**config.mk**
```make
export PLATFORM = asap7
export DESIGN_NAME = fetch_sequencer
export DESIGN_NICKNAME = d
export VERILOG_FILES = /design/src/rtl/fetch_sequencer.sv
export SDC_FILE = /design/constraint.sdc
export NUM_CORES = 1
export LEC_CHECK = 0
export ABC_AREA = 1
export BUFFER_PORTS_ARGS = -buffer_cell BUFx4_ASAP7_75t_R
export CAP_MARGIN = 15
export CORE_ASPECT_RATIO = 0.6
export CORE_UTILIZATION = 57
export CORNER = WC
export CTS_CLUSTER_DIAMETER = 10
export DETAILED_ROUTE_END_ITERATION = 7
export PLACE_DENSITY = 0.95
export SYNTH_ARGS = -nofsm -noshare
export SYNTH_HDL_FRONTEND = slang
export SYNTH_SLANG_ARGS = --single-unit
```
**constraint.sdc**
```tcl
# times in ps, capacitances in fF
create_clock -name clk -period 960 [get_ports clk]
set_clock_uncertainty 10 [all_clocks]
set_input_delay 96 -clock clk [delete_from_list [all_inputs] [get_ports clk]]
set_output_delay 96 -clock clk [all_outputs]
set_load 2 [all_outputs]
```
**src/rtl/fetch_sequencer.sv**
```systemverilog
// rtl/fetch_sequencer.sv - instruction-fetch front end with valid/ready issue, jumps and halt
module fetch_sequencer #(
    parameter int                ADDR_W      = 4,
    parameter int                INSN_W      = 8,
    parameter logic [INSN_W-1:0] HALT_OPCODE = 8'hFF
) (
    input  logic              clk,
    input  logic              rst,
    input  logic              i_run,
    output logic [ADDR_W-1:0] o_imem_addr,
    input  logic [INSN_W-1:0] i_imem_data,
    output logic [INSN_W-1:0] o_insn,
    output logic [ADDR_W-1:0] o_pc,
    output logic              o_insn_valid,
    input  logic              i_insn_ready,
    input  logic              i_jump_en,
    input  logic [ADDR_W-1:0] i_jump_addr,
    output logic              o_halted
);

    typedef enum logic [1:0] {
        IDLE  = 2'd0,
        FETCH = 2'd1,
        ISSUE = 2'd2,
        HALT  = 2'd3
    } state_t;

    state_t            r_state;
    state_t            w_state_next;
    logic [ADDR_W-1:0] r_pc;
    logic [INSN_W-1:0] r_insn;
    logic [ADDR_W-1:0] r_insn_pc;
    logic              r_valid;
    logic              r_halted;

    logic [ADDR_W-1:0] w_pc_next;
    logic [INSN_W-1:0] w_insn_next;
    logic [ADDR_W-1:0] w_insn_pc_next;
    logic              w_valid_next;
    logic              w_halted_next;
    logic              w_handshake;
    logic              w_is_halt;

    assign w_handshake = r_valid & i_insn_ready;
    assign w_is_halt   = (i_imem_data == HALT_OPCODE);

    always_ff @(posedge clk or posedge rst) begin
        if (rst) begin
            r_state <= IDLE;
        end else begin
            r_state <= w_state_next;
        end
    end

    always_comb begin
        w_state_next = r_state;
        case (r_state)
            IDLE:    if (i_run) w_state_next = FETCH;
            FETCH:   w_state_next = w_is_halt ? HALT : ISSUE;
            ISSUE:   if (w_handshake) w_state_next = FETCH;
            HALT:    if (i_run) w_state_next = FETCH;
            default: w_state_next = IDLE;
        endcase
    end

    // Next values of the registered outputs and PC; everything holds unless the state acts on it.
    always_comb begin
        w_pc_next      = r_pc;
        w_insn_next    = r_insn;
        w_insn_pc_next = r_insn_pc;
        w_valid_next   = r_valid;
        w_halted_next  = r_halted;
        case (r_state)
            FETCH: begin
                w_insn_next    = i_imem_data;
                w_insn_pc_next = r_pc;
                if (w_is_halt) begin
                    w_halted_next = 1'b1;
                end else begin
                    w_valid_next = 1'b1;
                end
            end
            ISSUE: begin
                if (w_handshake) begin
                    w_valid_next = 1'b0;
                    w_pc_next    = i_jump_en ? i_jump_addr : r_pc + ADDR_W'(1);
                end
            end
            HALT: begin
                if (i_run) begin
                    w_halted_next = 1'b0;
                    w_pc_next     = i_jump_en ? i_jump_addr : r_pc;
                end
            end
            default: ;
        endcase
    end

    always_ff @(posedge clk or posedge rst) begin
        if (rst) begin
            r_pc      <= '0;
            r_insn    <= '0;
            r_insn_pc <= '0;
            r_valid   <= 1'b0;
            r_halted  <= 1'b0;
        end else begin
            r_pc      <= w_pc_next;
            r_insn    <= w_insn_next;
            r_insn_pc <= w_insn_pc_next;
            r_valid   <= w_valid_next;
            r_halted  <= w_halted_next;
        end
    end

    assign o_imem_addr  = r_pc;
    assign o_insn       = r_insn;
    assign o_pc         = r_insn_pc;
    assign o_insn_valid = r_valid;
    assign o_halted     = r_halted;

endmodule

```
After elaboration in Yosys (flattened, before gate mapping) --
Index checks and enable logic that the tools add are counted.
Cells by class: add/sub/neg operators 1, multiply operators 0, divide/modulo/power cells 0, magnitude comparators 0, eq/ne operators 10, shift operators 0, multiplexer cells 15, bitwise logic cells 1, reduce and logical (&&, ||, !) cells 9
Operators with widths (count):
- 4-bit 2-to-1 mux | 4
- 2-bit inequality test (second input constant) | 5
- 8-bit equality test (second input constant) | 1
- 4-bit case mux with 2 select lines | 1
- 2-bit case mux with 3 select lines | 1
- 3-bit AND reduction | 2
- 2-bit nonzero test | 3
- 1-bit 2-to-1 mux | 5
- 4-bit by 1-bit adder with 4-bit output (second input constant) | 1
- 2-bit equality test (second input constant) | 2
- 2-bit 2-to-1 mux | 2
- 1-bit case mux with 2 select lines | 2
- 4-bit AND reduction | 1
- 2-bit by 1-bit equality test with 1-bit output (second input constant) | 1
- 2-bit logical NOT | 1
- 2-bit by 1-bit inequality test with 1-bit output (second input constant) | 1
- 2-bit AND reduction | 1
- 2-bit OR reduction | 1
- 1-bit bitwise AND | 1
Storage, ports and cells: bits in registers 20, latch bits 0, memory bits (writable) 0, memory bits (read-only) 0, input bits 17, output and inout port bits 18, word-level logic and storage cells 42, memories kept 0

Logic depth before layout (Yosys ltp) --
Gate-level depths: netlist of the first run.
word-level depth 4, depth in mapped cells 5, depth with buffers taken out 5

Least setup slack after synthesis of the first run --
Ideal clock, no wire load.
kind reg2reg, start point register r_state[1], end point register r_pc[1] (netlist: o_imem_addr[1]), library setup time 37.6 ps, arrival 291.0 ps, data required time 912.4 ps, slack 621.4 ps, stages on the path, launching flop included 5, buffers on the path 0, clock period less this slack 338.6 ps, path through DFFASRHQNx1 OAI21x1 AND2x4 NOR2x1 OAI21x1
On the way: longest elaborated chain between the ends 3, elaborated cells between the ends (all ways) 8, classes of those cells eq/ne (5); mux (1); reduce/logical (2)
RTL lines:
- start: declaration | line 28 | state_t r_state;
- start signal: assignment | line 51 | r_state <= w_state_next;
- 2-bit equality test | line 73 | case (r_state)
- 2-bit inequality test (no line) / 2-bit nonzero test (equally long branches)
- 4-bit AND reduction (no line)
- end signal: assignment | line 107 | r_pc <= w_pc_next;
- end: declaration | line 30 | logic [ADDR_W-1:0] r_pc;
Several ways; a longest one is shown, not always the timed one. A chain may end at the register's enable or synchronous reset.

Final worst setup path of the first run --
start point register r_pc[1] (netlist: o_imem_addr[1]), end point output o_imem_addr[1]
RTL lines:
- end: declaration | line 10 | output logic [ADDR_W-1:0] o_imem_addr,
No word-level cell between the ends.

==> flow_metrics.tcl, run 1 <==
set metrics [dict create \
    ys.flop_type "DFFASRHQNx1" \
    worst_r2r_path_depth 5 \
    fin_nets 198 \
    cts_tree "built" \
    io_buffers 34 \
    clock-sinks 20 \
    cts_made_buffers 3 \
    path_cells "INVx1 > BUFx4" \
    postSynthCellCount 125 \
    max_stage_delay_ps 119 \
    vias 1269 \
    rrSetupSlack_ps 569 \
    drtIter0Drc 33 \
    postCtsSetupRepairBufs 0 \
    syn-cell-area_um2 17.4 \
    hold_viol_final 0 \
    maxCapViolCount 0 \
    period_share_pct 41.3 \
    p_leak_uw 0.216 \
    via_per_inst 6.04 \
    diodes 0 \
    gp_congestion 0.512 \
    grt_pass1_vias 1246 \
    status "completed" \
    grt-ovfl-total 0 \
    dieArea_um2 57.3 \
    die_y_um 6.28 \
    worst_slew_pin_slew_ps 257 \
    holdCritPathClass "in -> reg" \
    setup_viol 0 \
    yosys_register_bits 20 \
    multi_input_comb_area_um2 8.09 \
    fillCellCount 147 \
    peakVddDrop_uv 1260 \
    critPathSlowestCell "DFFASRHQNx1" \
    clk_latency_ps 73 \
    htreeDepth 1 \
    yosysSeqAreaShare_pct 43.7 \
    crit_required_ps 854 \
    p_per_area_mw_per_mm2 5210 \
    total_power_uw 117 \
    cp_max_fo 4 \
    reg2reg_from "r_state[1]$_DFFE_PP0P_" \
    drive_gt1_share_pct 32.8 \
    r2r-end "r_state[0]$_DFFE_PP0P_" \
    dpl.hpwl_um 271 \
    synth_most_common_cell "NOR2x1" \
    cts_root_buffer "BUFx2" \
    layout_min_cycle_time_ps 397 \
    cts_hold_buf 0 \
    cts_resized 0 \
    hold_depth 3 \
    cp.depth 2 \
    drt_wl_total_um 329 \
    maxSlewHeadroom_pct 19.8 \
    clock_path_buffers 2 \
    hp-start "i_jump_addr[0]" \
    regArea_um2 7.58 \
    path_buf_inv 2 \
    synth_cell_types 23 \
    netlist.area_leader.share_pct 43.7 \
    ant_nets 0 \
    slew_viol_final 0 \
    synth_area_leaders "DFFASRHQNx1 (44%), NOR2x1 (12%), NAND2x1 (5.5%), OAI21x1 (5.4%), INVx1 (5.3%)" \
    ios 35 \
    syn_to_final_growth_pct 29.1 \
    worstPathArrival_ps 291 \
    crit_family "flip-flops" \
    startpoint_type "flop" \
    worst-setup-path-type "reg -> out" \
    fin_tns_setup_ps 0 \
    start_util_pct 60.6 \
    num_rows 15 \
    endpoint_kind "output pin" \
    ys_top_cells_by_count "NOR2x1 (24), INVx1 (21), DFFASRHQNx1 (20)" \
    clk_pin_slew_ps 61 \
    yosysWarningCount 1 \
    route.detailed.drc 0 \
    grt_pass1_wl_um 550 \
    track_usage_pct 7.50 \
    grt_max_degree 28 \
    holdPathEnd "o_imem_addr[0]$_DFFE_PP0P_" \
    avgRoutedWirePerCell_um 1.57 \
    fmax_ghz 2.52 \
    synth_area_per_cell_um2 0.139 \
    first_pass_iters 3 \
    ys_async_sr_fraction_pct 100 \
    synth_area_leader_cell "DFFASRHQNx1" \
    die_w_um 9.13 \
    rsz0062_at_grt "false" \
    core_area_um2 28.6 \
]
==> worst max path at each step <==
stage | startpoint | endpoint | slack, ps
global placement | r_state[1]$_DFFE_PP0P_ | r_state[0]$_DFFE_PP0P_ | 586
global route | o_imem_addr[1]$_DFFE_PP0P_ | o_imem_addr[1] | 547
finish | o_imem_addr[1]$_DFFE_PP0P_ | o_imem_addr[1] | 563
detailed placement | r_state[1]$_DFFE_PP0P_ | r_state[0]$_DFFE_PP0P_ | 573
floorplan | r_state[1]$_DFFE_PP0P_ | o_imem_addr[1]$_DFFE_PP0P_ | 621
CTS | o_imem_addr[1]$_DFFE_PP0P_ | o_imem_addr[1] | 565
==> cell type report <==
class	count	area share [%]
Tie cell	20	3.90
Tap cell	30	3.90
Inverter	26	5.53
Timing Repair Buffer	34	15.5
Clock inverter	1	0.325
Multi-Input combinational cell	76	36.1
Clock buffer	3	0.975
Sequential cell	20	33.8
==> tightest hold or removal path: stages <==
cell     delay, ps
BUFx4           34
AOI21x1         18
OAI21x1         14
==> cells in the final DEF, fill, tap and decap left out, types with 2 or more instances in the layout <==
cell type,count
AO21x2,6
AO21x1,7
INVx1,21
BUFx2,3
TIEHIx1,20
AND2x2,3
INVx2,4
OAI21x1,8
AOI21x1,3
DFFASRHQNx1,20
NOR2x1,24
BUFx4,34
NAND2x1,11
NAND3x1,5
NOR2x2,2
==> through the flow <==
step | std cells | area (um^2) | util (%) | hold slack, ps | worst slack, ps
after floorplan | 144 | 18.2 | - | 75.4 | 621
after global placement | 206 | 22.1 | 77.3 | 79.4 | 586
after detailed placement | 206 | 22.1 | 77.3 | 81.7 | 573
after CTS | 210 | 22.4 | 78.3 | 48.3 | 565
after global routing | 210 | 22.4 | 78.3 | 41.6 | 547
final | 210 | 22.4 | 78.3 | 45.5 | 563
==> sequential cells by signal, summed over array words and instances (netlist names) <==
| register | flops |
|---|---|
| r_state | 2 |
| o_halted | 1 |
| o_pc | 4 |
| o_insn_valid | 1 |
| o_insn | 8 |
| o_imem_addr | 4 |
==> per-layer routing <==
layer | global-route usage [%] | vias to the layer above | routed length [um]
M7 | 0 | - | 0
M6 | 0 | 0 | 0
M5 | 3.50 | 0 | 24
M4 | 3.05 | 31 | 32
M3 | 15.2 | 101 | 162
M2 | 15.1 | 667 | 109
M1 | - | 470 | -
==> logic make-up (layout without fill, tap and decap cells) <==
group | count (synthesis) | after routing | share of synthesized area [%]
buffers and inverters | 28 | 64 | 9.49
AND/OR/NAND/NOR | 47 | 47 | 27.1
flip-flops | 20 | 20 | 43.7
other | 1 | 20 | 0.252
XOR/XNOR | 2 | 2 | 1.85
AO/OA/AOI/OAI | 27 | 27 | 17.6
==> power by group <==
part / leakage, uW / switching, uW / total [uW] / internal [uW]
Sequential: 0.0458 / 8.81 / 40.3 / 31.5
Combinational: 0.166 / 34.7 / 67.3 / 32.5
Clock: 0.00389 / 6.32 / 9.21 / 2.89
Note: power is estimated with default switching activity, not from simulation.
==> inputs of run 2 (changes only) <==
--- a/config.mk
+++ b/config.mk
@@ -9,11 +9,11 @@
 export BUFFER_PORTS_ARGS = -buffer_cell BUFx4_ASAP7_75t_R
 export CAP_MARGIN = 15
 export CORE_ASPECT_RATIO = 0.6
-export CORE_UTILIZATION = 57
+export CORE_UTILIZATION = 48
 export CORNER = WC
 export CTS_CLUSTER_DIAMETER = 10
 export DETAILED_ROUTE_END_ITERATION = 7
-export PLACE_DENSITY = 0.95
+export PLACE_DENSITY = 0.88
 export SYNTH_ARGS = -nofsm -noshare
 export SYNTH_HDL_FRONTEND = slang
 export SYNTH_SLANG_ARGS = --single-unit
==> constraint.sdc (replaced) <==
# times in ps, capacitances in fF
create_clock -name clk -period 343 [get_ports clk]
set_clock_uncertainty 10 [all_clocks]
set_input_delay 34.3 -clock clk [delete_from_list [all_inputs] [get_ports clk]]
set_output_delay 34.3 -clock clk [all_outputs]
set_load 2 [all_outputs]
==> flow_metrics.tcl, run 2 (synthesis results as in run 1) <==
set metrics [dict create \
    status "completed" \
    cp_max_fo 5 \
    fin_ws_ps 5.00 \
    io_buffers 34 \
    p_per_area_mw_per_mm2 14300 \
    rsz0062_at_grt "false" \
    num_rows 16 \
    holdCritPathClass "in -> reg" \
    ant_nets 0 \
    drtIter0Drc 32 \
    final_util_pct 72.5 \
    post-place-ws_ps 2.45 \
    avgRoutedWirePerCell_um 1.51 \
    multi_input_comb_area_um2 8.15 \
    via_per_inst 5.52 \
    hold_viol_final 0 \
    total_power_uw 346 \
    die_y_um 6.66 \
    highest_layer "M5" \
    clock_path_buffers 2 \
    worst-setup-path-type "reg -> reg" \
    startpoint_type "flop" \
    first_pass_iters 3 \
    grt_pass1_vias 1250 \
    peakVddDrop_uv 3610 \
    maxSlewHeadroom_pct 15.5 \
    crit_required_ps 378 \
    clk_latency_ps 72 \
    drt_wl_total_um 352 \
    syn_to_final_growth_pct 39.3 \
    clk_pin_slew_ps 56 \
    die_w_um 9.76 \
    worstPathArrival_ps 373 \
    grt_pass1_wl_um 575 \
    hold_depth 5 \
    diodes 0 \
    final_cell_mix "BUFx4 (34), NOR2x1 (24), BUFx2 (21)" \
    cts_made_buffers 3 \
    core_area_um2 33.4 \
    wl_m2_um 134 \
    cts_root_buffer "BUFx2" \
    clock-sinks 20 \
    endpoint_kind "flop" \
    fin_nets 219 \
    worst_slew_pin_slew_ps 271 \
    slew_viol_final 0 \
    layout_min_cycle_time_ps 338 \
    cts_tree "built" \
    p_leak_uw 0.242 \
    vias 1285 \
    fin_tns_setup_ps 0 \
    largest_reg_flops 8 \
    maxCapViolCount 0 \
    track_usage_pct 6.97 \
    fmax_ghz 2.96 \
    start_util_pct 52.1 \
    drive_gt1_share_pct 40.8 \
    period_share_pct 98.5 \
    ios 35 \
    dieArea_um2 65.0 \
    grt-ovfl-total 0 \
    fillCellCount 173 \
    final_common_cell "BUFx4" \
    dpl.hpwl_um 277 \
    wl_m4_um 37 \
    worst_r2r_path_depth 5 \
    gp_congestion 0.517 \
    dr_wl_m3_um 164 \
    htreeDepth 1 \
    route.detailed.drc 0 \
    setup_viol 0 \
    grt_max_degree 21 \
    regArea_um2 7.58 \
]
==> run 2: repair_timing <==
action | 4_1_cts | 5_1_grt
pin swaps | 0 | 2
hold endpoints to repair | 10 | 1
hold buffers | 10 | 1
setup buffers | 1 | 5
endpoints found under the setup margin | 5 | 11
gates resized for setup | 1 | 2
==> run 2: final cells by class <==
cell class / count / area share (%)
multi-input cells: 76 / 33.7
clock inverters: 1 / 0.301
inverters: 26 / 5.18
well taps: 32 / 3.86
repair buffers: 55 / 21.1
clock buffers: 3 / 0.904
tie cells: 20 / 3.62
flip-flops and latches: 20 / 31.3
==> run 2: path summary, 6_finish.rpt <==
kind                                               start                    endpoint  slack (ps)
worst min register to register  o_insn_valid$_DFFE_PP0P_    o_insn_valid$_DFFE_PP0P_          77
worst max-delay path              r_state[1]$_DFFE_PP0P_  o_imem_addr[1]$_DFFE_PP0P_           5
worst min-delay path                      i_jump_addr[2]  o_imem_addr[2]$_DFFE_PP0P_           6
max in group asynchronous                            rst    o_insn_valid$_DFFE_PP0P_         242
worst max register to register    r_state[1]$_DFFE_PP0P_  o_imem_addr[1]$_DFFE_PP0P_           5
min in group asynchronous                            rst      r_state[0]$_DFFE_PP0P_          26
==> run 2: per-layer routing <==
| metal | vias up | global-route usage (%) |
|---|---|---|
| M4 | 22 | 3.24 |
| M1 | 512 | - |
| M2 | 665 | 14.9 |
| M5 | 0 | 1.68 |
| M7 | - | 0 |
| M6 | 0 | 0 |
| M3 | 86 | 14.2 |
==> run 2: report_power, final <==
part	leakage, uW	internal (uW)	switching (uW)
combinational	0.192	105	105
sequential	0.0458	88.1	21.7
clock	0.00389	8.11	18.0
==> run 2: critical path, cell delays in order (launching register included) <==
cell and delay (ps):
DFFASRHQNx1 142, NOR2x1 44, NAND2x2 35, INVx2 27, NOR2x1 30, OAI21x1 24
==> run 2: stage by stage <==
stage | instance area (um^2) | hold WS, ps | cells
6_report | 24.2 | 5.72 | 233
5_1_grt | 24.2 | 5.17 | 233
4_1_cts | 23.7 | 2.27 | 227
3_5_place_dp | 22.6 | 75.3 | 212
3_3_place_gp | 22.6 | 74.0 | 212
2_1_floorplan | 18.2 | 34.9 | 144
==> inputs of run 3 (changes only) <==
--- a/config.mk
+++ b/config.mk
@@ -13,7 +13,7 @@
 export CORNER = WC
 export CTS_CLUSTER_DIAMETER = 10
 export DETAILED_ROUTE_END_ITERATION = 7
-export PLACE_DENSITY = 0.88
+export PLACE_DENSITY = 0.86
 export SYNTH_ARGS = -nofsm -noshare
 export SYNTH_HDL_FRONTEND = slang
 export SYNTH_SLANG_ARGS = --single-unit
==> flow_metrics.tcl, run 3 (synthesis results as in run 1) <==
set metrics [dict create \
    status "completed" \
    worst-setup-path-type "reg -> out" \
    vias 1329 \
    combPwrFrac_pct 60.9 \
    placedInstanceArea_um2 22.6 \
    die_y_um 6.66 \
    p_per_area_mw_per_mm2 14300 \
    worstPathArrival_ps 285 \
    clock-sinks 20 \
    period_share_pct 95.9 \
    num_rows 16 \
    start_util_pct 52.1 \
    syn_to_final_growth_pct 38.1 \
    stdcell_area_um2 24.0 \
    rsz0062_at_grt "false" \
    p_sw_uw 142 \
    drtIter0Drc 11 \
    seqPwrFrac_pct 31.7 \
    worst_slew_pin_slew_ps 260 \
    dieArea_um2 65.0 \
    io_buffers 34 \
    pwr-share-clk_pct 7.5 \
    peakVddDrop_uv 4060 \
    p_int_uw 199 \
    grt_max_degree 21 \
    grt-ovfl-total 0 \
    clk_pin_slew_ps 58 \
    crit_required_ps 299 \
    avgRoutedWirePerCell_um 1.46 \
    p_leak_uw 0.240 \
    via_per_inst 5.78 \
    cp_max_fo 4 \
    holdCritPathClass "in -> reg" \
    core_area_um2 33.4 \
    diodes 0 \
    maxCapViolCount 0 \
    placed_cells 212 \
    ios 35 \
    clk_latency_ps 71 \
    switching_share_pct 41.7 \
    startpoint_type "flop" \
    setup_viol 0 \
    cts_made_buffers 3 \
    cts_root_buffer "BUFx2" \
    ant_nets 0 \
    maxSlewHeadroom_pct 18.9 \
    layout_min_cycle_time_ps 329 \
    first_pass_iters 3 \
    grt_pass1_vias 1306 \
    hold_viol_final 0 \
    drt_wl_total_um 335 \
    fmax_ghz 3.04 \
    route.detailed.drc 0 \
    fin_nets 216 \
    clock_path_buffers 2 \
    final_common_cell "BUFx4" \
    cts_tree "built" \
    htreeDepth 1 \
    dpl.hpwl_um 269 \
    grt_pass1_wl_um 581 \
    endpoint_kind "output pin" \
    track_usage_pct 7.03 \
    drive_gt1_share_pct 39.4 \
    slew_viol_final 0 \
    final_cell_mix "BUFx4 (34), NOR2x1 (24), INVx1 (20), DFFASRHQNx1 (20), TIEHIx1 (20)" \
    total_power_uw 342 \
    largest_reg_flops 8 \
    fin_cells 230 \
    gp_congestion 0.522 \
    die_w_um 9.76 \
]
run 3: power by group through the flow:
stage | registers [uW] | clock network [uW] | logic, uW
finish | 108 | 25.5 | 208
global route | 110 | 27.5 | 218
CTS | 108 | 25.5 | 207
detailed placement | 114 | 0 | 194
global placement | 113 | 0 | 192
floorplan | 111 | 0 | 145
run 3: what timing repair did:
action | 4_1_cts | 5_1_grt
endpoints found under the hold margin | 12 | 0
gates resized for setup | 0 | 1
hold buffers | 10 | 0
pin swaps | 0 | 0
setup endpoints to repair | 5 | 2
setup buffers | 3 | 1
run 3: cell type report:
| class | count | area [um^2] |
|---|---|---|
| Clock buffer | 3 | 0.219 |
| Multi-Input combinational cell | 76 | 8.09 |
| Clock inverter | 1 | 0.0729 |
| Tap cell | 32 | 0.933 |
| Fill cell | 172 | 9.37 |
| Timing Repair Buffer | 52 | 4.96 |
| Inverter | 26 | 1.25 |
| Tie cell | 20 | 0.875 |
| Sequential cell | 20 | 7.58 |
run 3: path summary, 6_finish.rpt:
path                                                  to  cells past startpoint                        from  slack [ps]
worst max-delay path                      o_imem_addr[1]                      2  o_imem_addr[1]$_DFFE_PP0P_          14
worst min-delay path            o_insn_valid$_DFFE_PP0P_                      4                i_insn_ready           7
worst max register to register     o_insn[4]$_DFFE_PP0P_                      4      r_state[0]$_DFFE_PP0P_          16
worst min register to register  o_insn_valid$_DFFE_PP0P_                      1    o_insn_valid$_DFFE_PP0P_          77
max in group asynchronous          o_insn[1]$_DFFE_PP0P_                      2                         rst         246
min in group asynchronous            o_pc[2]$_DFFE_PP0P_                      2                         rst          23
run 3: through the flow:
| step | setup TNS (ps) | hold slack (ps) | utilization (%) | setup slack (ps) |
|---|---|---|---|---|
| after global routing | 0 | 4.10 | 71.9 | 1.29 |
| after detailed placement | -22.5 | 74.3 | 67.7 | -6.32 |
| after floorplan | 0 | 34.9 | - | 4.39 |
| after global placement | -1.61 | 73.8 | 67.7 | -1.26 |
| after CTS | 0 | 7.39 | 71.6 | 7.04 |
| final | 0 | 6.66 | 71.9 | 14.0 |
run 3: layer usage:
layer / part of all wire [%] / wire length [um] / up-vias / global-route usage [%]
M1: - / - / 506 / -
M2: 39 / 129 / 715 / 15.4
M3: 47 / 158 / 86 / 13.8
M4: 9.0 / 30 / 22 / 2.81
M5: 5.1 / 17 / 0 / 2.45
M6: 0 / 0 / 0 / 0
M7: 0 / 0 / - / 0
run 3: worst max-delay path, cell delays in order (launching register included):
cell	delay, ps
DFFASRHQNx1	113
INVx1	46
BUFx4	53
